===== src/rtl/seq_mag_comparator_pkg.sv =====
// Shared definitions for the sequential magnitude comparator: FSM encoding
// and the digit-counter width helpers.
package seq_mag_comparator_pkg;

  typedef enum logic [1:0] {
    IDLE = 2'd0,
    CMP  = 2'd1,
    DONE = 2'd2
  } state_t;

  function automatic int clog2(input int n);
    int r;
    r = 0;
    for (int i = 0; i < 31; i++) begin
      if ((1 << i) < n) r = i + 1;
    end
    return r;
  endfunction

  // A single-digit compare still needs a one-bit counter.
  function automatic int cnt_width(input int n);
    return (clog2(n) < 1) ? 1 : clog2(n);
  endfunction

endpackage


===== src/rtl/seq_mag_comparator_digit_comp.sv =====
// Combinational DIGIT-bit magnitude comparator built as an MSB-first
// xnor/and/or prefix chain.
module digit_comp #(
  parameter int DIGIT = 4
) (
  input  logic [DIGIT-1:0] x,
  input  logic [DIGIT-1:0] y,
  output logic             dgt,
  output logic             deq
);

  logic run_eq;

  // run_eq holds "all higher bits equal" while walking down from the MSB.
  always_comb begin
    dgt    = 1'b0;
    run_eq = 1'b1;
    for (int i = DIGIT - 1; i >= 0; i--) begin
      dgt    = dgt | (run_eq & x[i] & ~y[i]);
      run_eq = run_eq & ~(x[i] ^ y[i]);
    end
    deq = run_eq;
  end

endmodule


===== src/rtl/seq_mag_comparator.sv =====
// Multi-cycle WIDTH-bit magnitude comparator, DIGIT bits per clock, MSB first,
// with optional two's-complement mode and optional early exit.
module seq_mag_comparator
  import seq_mag_comparator_pkg::*;
#(
  parameter int WIDTH      = 16,
  parameter int DIGIT      = 4,
  parameter int EARLY_EXIT = 1
) (
  input  logic             clk,
  input  logic             rst_n,
  input  logic             start,
  input  logic             signed_mode,
  input  logic [WIDTH-1:0] a,
  input  logic [WIDTH-1:0] b,
  output logic             busy,
  output logic             done,
  output logic             gt,
  output logic             eq,
  output logic             lt
);

  // Handshake: start is taken on any edge where busy is low (IDLE or DONE);
  // busy stays high while digits are processed; done pulses for one cycle and
  // gt/eq/lt are valid from that cycle until the next done.
  localparam int N  = WIDTH / DIGIT;
  localparam int CW = cnt_width(N);
  localparam logic [WIDTH-1:0] MSB_MASK = {1'b1, {(WIDTH-1){1'b0}}};

  state_t            state, state_next;
  logic [WIDTH-1:0]  a_sh, b_sh;
  logic [CW-1:0]     cnt;
  logic              decided, gt_f, lt_f;
  logic              dgt, deq;
  logic              accept, last, dec_now, gt_now, lt_now, finish;

  digit_comp #(.DIGIT(DIGIT)) u_digit (
    .x   (a_sh[WIDTH-1 -: DIGIT]),
    .y   (b_sh[WIDTH-1 -: DIGIT]),
    .dgt (dgt),
    .deq (deq)
  );

  assign accept  = start && (state != CMP);
  assign last    = (cnt == CW'(N - 1));
  // The first unequal digit wins; later digits never override it.
  assign dec_now = decided | ~deq;
  assign gt_now  = decided ? gt_f : (~deq & dgt);
  assign lt_now  = decided ? lt_f : (~deq & ~dgt);
  assign finish  = last || ((EARLY_EXIT != 0) && dec_now);

  always_ff @(posedge clk) begin
    if (!rst_n) state <= IDLE;
    else        state <= state_next;
  end

  always_comb begin
    state_next = state;
    case (state)
      IDLE:    if (start)  state_next = CMP;
      CMP:     if (finish) state_next = DONE;
      DONE:    state_next = start ? CMP : IDLE;
      default: state_next = IDLE;
    endcase
  end

  always_comb begin
    busy = (state == CMP);
    done = (state == DONE);
  end

  // Signed mode flips both sign bits so an unsigned compare orders them correctly.
  always_ff @(posedge clk) begin
    if (!rst_n) begin
      a_sh    <= '0;
      b_sh    <= '0;
      cnt     <= '0;
      decided <= 1'b0;
      gt_f    <= 1'b0;
      lt_f    <= 1'b0;
      gt      <= 1'b0;
      eq      <= 1'b0;
      lt      <= 1'b0;
    end else if (accept) begin
      a_sh    <= signed_mode ? (a ^ MSB_MASK) : a;
      b_sh    <= signed_mode ? (b ^ MSB_MASK) : b;
      cnt     <= '0;
      decided <= 1'b0;
      gt_f    <= 1'b0;
      lt_f    <= 1'b0;
    end else if (state == CMP) begin
      a_sh    <= a_sh << DIGIT;
      b_sh    <= b_sh << DIGIT;
      cnt     <= cnt + 1'b1;
      decided <= dec_now;
      gt_f    <= gt_now;
      lt_f    <= lt_now;
      if (finish) begin
        gt <= gt_now;
        eq <= ~dec_now;
        lt <= lt_now;
      end
    end
  end

endmodule


===== config.mk =====
export PLATFORM = asap7
export DESIGN_NAME = seq_mag_comparator
export DESIGN_NICKNAME = d
export VERILOG_FILES = /design/src/rtl/seq_mag_comparator_pkg.sv /design/src/rtl/seq_mag_comparator_digit_comp.sv /design/src/rtl/seq_mag_comparator.sv
export SDC_FILE = /design/constraint.sdc
export NUM_CORES = 1
export LEC_CHECK = 0
export BUFFER_PORTS_ARGS = -buffer_cell BUFx2_ASAP7_75t_R
export CORE_MARGIN = 2.5
export CORE_UTILIZATION = 44
export CORNER = WC
export CTS_CLUSTER_SIZE = 14
export DETAILED_ROUTE_END_ITERATION = 8
export PLACE_DENSITY = 0.75
export SYNTH_ARGS = -nofsm -noshare
export SYNTH_HDL_FRONTEND = slang
export SYNTH_SLANG_ARGS = --single-unit

===== constraint.sdc =====
# times in ps, capacitances in fF
create_clock -name clk -period 350 [get_ports clk]
set_input_delay 17.5 -clock clk [delete_from_list [all_inputs] [get_ports clk]]
set_output_delay 17.5 -clock clk [all_outputs]
set_load 1 [all_outputs]

* After elaboration in Yosys (flattened, before gate mapping)
Cells that the tools add are included.
** Operators by class
- Add/sub/neg operators :: 1
- Eq/ne operators :: 6
- Muxes and demuxes :: 12
- Bitwise logic cells :: 35
- Reduce and logical (&&, ||, !) cells :: 7
** Operators with widths (number)
- $mux 16 :: 6
- $not 1->1 :: 15
- $and 1x1->1 :: 12
- $pmux 2 s3 :: 1
- $eq 2x2->1 const B :: 2
- $mux 2 :: 2
- $ne 2x1->1 const B :: 2
- $or 1x1->1 :: 4
- $xor 1x1->1 :: 4
- $mux 1 :: 3
- $reduce_and 3->1 :: 1
- $add 2x1->2 const B :: 1
- $eq 2x1->1 const B :: 1
- $logic_not 2->1 :: 1
- $ne 2x2->1 const B :: 1
- $reduce_and 2->1 :: 1
- $reduce_bool 2->1 :: 1
- $reduce_or 2->1 :: 1
- $logic_and 1x1->1 :: 1
- $logic_or 1x1->1 :: 1
** Storage, ports and cells
- Register bits :: 42
- Bits of input ports :: 36
- Output and inout bits :: 5

* Logic depth before layout (Yosys ltp)
Gate-level depths: netlist of the first run.
- Word-level depth :: 10
- Depth in mapped cells :: 7
- Mapped depth without buffers :: 5

* Cells and area by module
A second synthesis of the first run with hierarchy kept.
** Unflattened totals
- Cell total of the unflattened synthesis :: 306
- Area, all modules :: 37.019 um^2
** Modules (own cells, without submodules)
- seq_mag_comparator :: times used 1, cells each 290, area an instance 35.152 um^2
- digit_comp :: times used 1, cells each 16, area an instance 1.866 um^2

* Worst setup path after synthesis of the first run
OpenSTA, ideal clock, no wires.
- Path type :: register -> register
- Start :: reg b_sh[13]
- End :: reg lt
- Setup time :: 26.8 ps
- Arrival time :: 323.1 ps
- Slack :: 0.1 ps
- Stages on the path, launching flop included :: 7
- Buffers on the path :: 1
- Period minus slack after synthesis :: 349.9 ps
- Cell sequence :: DFFHQNx1 -> XNOR2x1 -> AND3x2 -> OA211x2 -> OR2x2 -> OA211x2 -> BUFx6f
** Between the ends
- Word-level cells in the longest chain between the ends :: 9
- Elaborated cells between the ends (all ways) :: 17
- Those cells by class :: mux (1); bitwise (14); reduce/logical (2)
** RTL lines
- from (decl) :: RTL line seq_mag_comparator.sv:31 : logic [WIDTH-1:0] a_sh, b_sh;
- from (signal assigned) :: RTL line seq_mag_comparator.sv:86 : b_sh <= signed_mode ? (b ^ MSB_MASK) : b;
- from (signal assigned) :: RTL line seq_mag_comparator.sv:93 : b_sh <= b_sh << DIGIT;
- $xor 1x1->1 :: RTL line seq_mag_comparator_digit_comp.sv:20 : run_eq = run_eq & ~(x[i] ^ y[i]);
- $not 1->1 :: RTL line seq_mag_comparator_digit_comp.sv:20
- $and 1x1->1 :: RTL line seq_mag_comparator_digit_comp.sv:20
- $and 1x1->1 (2 in a row) :: RTL line seq_mag_comparator_digit_comp.sv:19 : dgt = dgt | (run_eq & x[i] & ~y[i]);
- $or 1x1->1 :: RTL line seq_mag_comparator_digit_comp.sv:19
- $not 1->1 :: RTL line seq_mag_comparator.sv:49 : assign lt_now = decided ? lt_f : (~deq & ~dgt);
- $and 1x1->1 :: RTL line seq_mag_comparator.sv:49
- $mux 1 :: RTL line seq_mag_comparator.sv:49
- to (signal assigned) :: RTL line seq_mag_comparator.sv:101 : lt <= lt_now;
- to (decl) :: RTL line seq_mag_comparator.sv:20 : output logic lt
Several ways; a longest one is shown, not always the timed one.
A chain may end at the register's enable or synchronous reset.

* Worst setup path in the final report of the first run
- Start :: reg state[0]
- End :: reg b_sh[4]
** Between the ends
- Word-level cells in the longest chain between the ends :: 3
- Elaborated cells between the ends (all ways) :: 5
- Those cells by class :: eq/ne (2); mux (1); reduce/logical (2)
** RTL lines
- from (decl) :: RTL line seq_mag_comparator.sv:30 : state_t state, state_next;
- from (signal assigned) :: RTL line seq_mag_comparator.sv:54 : else state <= state_next;
- $ne 2x1->1 :: RTL line seq_mag_comparator.sv:44 : assign accept = start && (state != CMP);
- $logic_and 1x1->1 :: RTL line seq_mag_comparator.sv:44
- $mux 16 or $reduce_bool 2->1 (tied branches)
Several ways; a longest one is shown, not always the timed one.

==> flow_summary.yaml, run 1 <==
run_status:
  outcome: "completed"
yosys:
  yosysTopAreaCellShare: 0.395
  synth_cell_types: 24
  netlist_instances: 225
  synth_top_cell_by_area: "DFFHQNx1"
  synth_ff_type: "DFFHQNx1"
  avgSynthCellArea_um2: 0.138
  syn_nets: 261
  ys_async_sr_fraction: 0
  synthTopCellsByArea: "DFFHQNx1 (39%), AOI211x1 (12%), OA211x2 (12%)"
  yosys_warnings: 1
  synth_seq_area_share: 0.395
  netlist_area_um2: 31.0
  synth_seq_cells: 42
place:
  routabilityCongestion: 0.567
  dpl.hpwl_um: 457
  postPlaceCellArea_um2: 35.4
  portBuffers: 40
  preCtsSetupSlack_ps: 12.6
  dp_cells: 319
critical_path:
  critical_path_class: "reg2reg"
  startpoint_type: "flop"
  worstPathMaxFanout: 22
  crit_arrival_ps: 405
  rrSetupSlack_ps: 10
  crit_required_ps: 415
  cp-end-kind: "flop"
cells_and_area:
  layout_commonest_cell: "BUFx2"
  layout-drive-gt1-share: 0.489
  antenna_cells: 0
  stdcell_count: 365
  nNetsFinal: 340
  fin_area_um2: 39.3
  syn_to_final_growth_pct: 26.5
  final_cell_mix: "BUFx2 (93), DFFHQNx1 (42), NAND2x1 (32)"
sta:
  grt_setup_unrepaired: "true"
  min_period_ps: 340
  layout_setup_ws_ps: 10.0
  slew_viol_final: 0
  worst_pin_slew_ps: 100
  hold_viol_final: 0
  max_slew_margin: 0.687
  hold_slack_ps: 6.47
  clock.fmax_ghz: 2.94
  period_share: 0.971
  setup_viol: 0
  skew_ps: 8.51
floorplan:
  core_area_um2: 67.4
  std_cell_rows: 30
  start_util: 0.461
  dieArea_um2: 180
  die_h_um: 13.4
  io_pins: 41
  die_width_um: 13.4
flow_run:
  maxCapViolations: 0
clocking:
  clk_latency_ps: 82
  cts_tree: "built"
  cts_made_buffers: 5
  clock_path_buffers: 2
  clkSlewWorstSetupHoldPaths_ps: 63
  cts_root_buf: "BUFx2"
  htree_levels: 2
  numClockSinks: 42
routing:
  wirelength_um: 616
  drtIter0Drc: 56
  wl_per_cell_um: 1.69
  viasPerCell: 6.29
  postRouteAntennaNets: 0
  drc: 0
  first_pass_iters: 4
  vias: 2297
grt:
  grt_overflow: 0
  first_global_vias: 2130
  grt_max_degree: 24
  track_usage: 0.0414
  grt_pass1_wl_um: 983
power:
  powerDensity_nw_per_um2: 7220
  power_leakage_nw: 412
  vdd_drop_max_uv: 2540
  p_total_w: 0.000284
hold_path:
  hp-class: "in2reg"
## cell families (layout without fill, tap and decap cells)
family / count (synthesis) / count (layout) / synth area share
AO/OA/AOI/OAI: 75 / 75 / 0.310
XOR/XNOR: 6 / 6 / 0.0329
buffers and inverters: 37 / 117 / 0.0770
flip-flops: 42 / 42 / 0.395
AND/OR/NAND/NOR: 65 / 65 / 0.186
## flip-flops by register name, indices dropped and copies added, names as in the netlist
signal and count:
gt_f 1, lt_f 1, a_sh 16, state 2, decided 1, eq 1
b_sh 16, cnt 2, gt 1, lt 1
## routing by layer
layer	routed length, um	track usage	vias to the layer above
M6	0	0	0
M5	30	0.0153	0
M7	0	0	-
M1	-	-	935
M3	278	0.0765	118
M4	66	0.0254	25
M2	240	0.0853	1219
## report_power, final
part	internal (W)	switching, W	total, W
clock network	0.0000473	0.0000367	0.0000840
logic	0.0000383	0.0000305	0.0000690
registers	0.000124	0.00000668	0.000131
## critical path, stage by stage, from the launching register on
cell      delay (ps)
DFFHQNx1          91
INVx1             26
NAND2x1           25
BUFx3             54
OA211x2           69
AOI211x1          23
BUFx2             33
## cells in the mapped netlist (3+ instances only)
cell type,count
DFFHQNx1,42
NAND2x1,32
OA211x2,31
AOI211x1,21
BUFx2,17
INVx1,15
AO21x1,14
AND3x1,12
NOR2x1,11
AND2x2,4
BUFx3,4
XNOR2x1,4
OR2x2,3
## worst paths after layout
path,from,to,cells past startpoint
worst max-delay path,state[0]$_SDFFE_PN0P_,b_sh[4]$_SDFFE_PN0P_,6
worst min-delay path,b[3],b_sh[3]$_SDFFE_PN0P_,4
worst max register to register,state[0]$_SDFFE_PN0P_,b_sh[4]$_SDFFE_PN0P_,6
worst min register to register,b_sh[5]$_SDFFE_PN0P_,b_sh[9]$_SDFFE_PN0P_,1
## what timing repair did
item | CTS | global route
hold buffers | 30 | 7
endpoints found under the setup margin | 0 | 4
setup buffers | 0 | 1
endpoints found under the hold margin | 29 | 7
resized for setup | 0 | 0
## layout make-up
class,instances,area (um2)
timing repair buffer,94,7.06
sequential,42,12.2
clock buffer,8,1.12
inverter,15,0.685
tap,60,1.75
fill,343,28.1
multi-input combinational,146,16.4
## per-stage QoR
step                      TNS [ps]  utilization
final                            0        0.583
after global routing         -14.0        0.583
after CTS                        0        0.574
after detailed placement         0        0.525
after global placement           0        0.525
after floorplan                  0            -
Power figures use the tool's default switching activity.
==> run 2: changes to the inputs <==
--- a/config.mk
+++ b/config.mk
@@ -11,7 +11,7 @@
 export CORNER = WC
 export CTS_CLUSTER_SIZE = 14
 export DETAILED_ROUTE_END_ITERATION = 8
-export PLACE_DENSITY = 0.75
+export PLACE_DENSITY = 0.72
 export SYNTH_ARGS = -nofsm -noshare
 export SYNTH_HDL_FRONTEND = slang
 export SYNTH_SLANG_ARGS = --single-unit
==> constraint.sdc (replaced) <==
# times in ps, capacitances in fF
create_clock -name clk -period 430 [get_ports clk]
set_input_delay 21.5 -clock clk [delete_from_list [all_inputs] [get_ports clk]]
set_output_delay 21.5 -clock clk [all_outputs]
set_load 1 [all_outputs]
==> run 2 against run 1 <==
Power shrank 26%. Cell area decreased by 3.2%. Critical path depth shrank 1. Sequential power fell by 18%. Die area unchanged. Critical path type unchanged. Critical endpoint is now a_sh[12]$_SDFFE_PN0P_. Largest power group unchanged.
==> flow_summary.yaml, run 2 (synthesized netlist as in run 1, its figures left out) <==
clocking:
  numClockSinks: 42
  postCtsSetupBuffers: 0
  htree_levels: 2
  cts_made_buffers: 5
  clk_latency_ps: 82
  cts_tree: "built"
  holdBufCountCts: 37
  cts_root_buf: "BUFx2"
  clock_path_buffers: 2
  clkSlewWorstSetupHoldPaths_ps: 61
  post_cts_resized: 0
place:
  dpl.hpwl_um: 415
  portBuffers: 40
  routabilityCongestion: 0.551
sta:
  period_share: 0.850
  max_slew_margin: 0.468
  timing.setup.tns_ps: 0
  grt_setup_unrepaired: "false"
  clock.fmax_ghz: 2.74
  hold_slack_ps: 15.3
  skew_ps: 9.23
  slew_viol_final: 0
  setup_viol: 0
  worst_pin_slew_ps: 170
  min_period_ps: 366
  hold_viol_final: 0
critical_path:
  crit_slowest_cell: "DFFHQNx1"
  crit_arrival_ps: 421
  worstPathCellList: "INVx1 -> NAND2x1 -> BUFx3 -> OA211x2 -> AOI211x1"
  reg2reg_from: "state[0]$_SDFFE_PN0P_"
  max_stage_delay_ps: 101
  crit-reg2reg-capture: "a_sh[12]$_SDFFE_PN0P_"
  startpoint_type: "flop"
  cpLargestDelayFamily: "compound AO/OA/AOI/OAI gates"
  worstPathMaxFanout: 39
  critical_path_class: "reg2reg"
  rrSetupSlack_ps: 64
  cp-end-kind: "flop"
  crit_required_ps: 485
  crit_buf_inv: 2
  r2r.worst_path.cells: 5
routing:
  drc: 0
  wirelength_um: 594
  wl_per_cell_um: 1.68
  first_pass_iters: 3
  viasPerCell: 6.14
  postRouteAntennaNets: 0
  drtIter0Drc: 68
  vias: 2174
floorplan:
  die_h_um: 13.4
  core_area_um2: 67.4
  dieArea_um2: 180
  io_pins: 41
  start_util: 0.461
  die_width_um: 13.4
  std_cell_rows: 30
grt:
  grt_overflow: 0
  grt_max_degree: 40
  grt_pass1_wl_um: 991
  track_usage: 0.0418
  first_global_vias: 2225
hold_path:
  holdPathEnd: "b_sh[10]$_SDFFE_PN0P_"
  hp-class: "in2reg"
  min_from: "b[10]"
  min_path_cells: 4
cells_and_area:
  nNetsFinal: 329
  reg.largest.list: "a_sh: 16 flops, b_sh: 16 flops"
  fillers: 351
  layout-drive-gt1-share: 0.469
  syn_to_final_growth_pct: 22.4
  antenna_cells: 0
  layout_commonest_cell: "BUFx2"
  final_cell_mix: "BUFx2 (85), DFFHQNx1 (42), NAND2x1 (32)"
flow_run:
  maxCapViolations: 0
run_status:
  outcome: "completed"
power:
  power_leakage_nw: 393
  powerDensity_nw_per_um2: 5530
  vdd_drop_max_uv: 1400
-- run 2: cell count changes in the layout (fill, tap and decap cells not counted), sizes merged --
cell	before	now
BUF	102	90
INV	15	16
-- run 2: area by class of cell --
cell class / count / area [um2] / area share
tap: 60 / 1.75 / 0.0460
inverter: 15 / 0.685 / 0.0180
clock buffer: 7 / 0.642 / 0.0169
timing repair buffer: 83 / 6.17 / 0.162
clock inverter: 1 / 0.102 / 0.00269
sequential: 42 / 12.2 / 0.322
multi-input combinational: 146 / 16.4 / 0.432
-- run 2: worst register-to-register path, stage by stage, from the launching register on --
cell and delay [ps]:
DFFHQNx1 101, INVx1 30, NAND2x1 25, BUFx3 69, OA211x2 93, AOI211x1 22
-- run 2: per-stage QoR --
step	utilization	std cells	worst slack (ps)	total power, W	area, um2
2_1_floorplan	-	225	80.1	0.000152	31.0
4_1_cts	0.563	353	70.5	0.000211	37.9
6_report	0.564	354	64.4	0.000210	38.0
3_5_place_dp	0.512	308	73.3	0.000159	34.5
5_1_grt	0.564	354	47.0	0.000217	38.0
3_3_place_gp	0.512	308	82.7	0.000159	34.5
-- run 2: how the worst max path moves through the flow --
stage                                 end                  start  slack [ps]  cells past startpoint
global route        a_sh[12]$_SDFFE_PN0P_  state[0]$_SDFFE_PN0P_          47                      5
finish              a_sh[12]$_SDFFE_PN0P_  state[0]$_SDFFE_PN0P_          64                      5
floorplan                 lt$_SDFFE_PN0P_  b_sh[13]$_SDFFE_PN0P_          80                      6
CTS                 a_sh[13]$_SDFFE_PN0P_  state[0]$_SDFFE_PN0P_          71                      5
detailed placement      gt_f$_SDFFE_PP0P_  state[0]$_SDFFE_PN0P_          73                      6
global placement        gt_f$_SDFFE_PP0P_  state[0]$_SDFFE_PN0P_          83                      6
-- run 2: power breakdown --
group          internal [W]  switching [W]  total [W]
logic             0.0000295      0.0000234  0.0000531
clock network     0.0000200      0.0000301  0.0000502
registers          0.000101     0.00000584   0.000107
-- run 2: per-layer routing --
layer  global-route usage  share of wire  vias up  wire (um)
M6                      0              0        0          0
M2                 0.0848           0.38     1137        225
M5                 0.0212          0.072        0         43
M1                      -              -      914          -
M7                      0              0        -          0
M4                 0.0256           0.11       32         68
M3                 0.0744           0.43       91        256
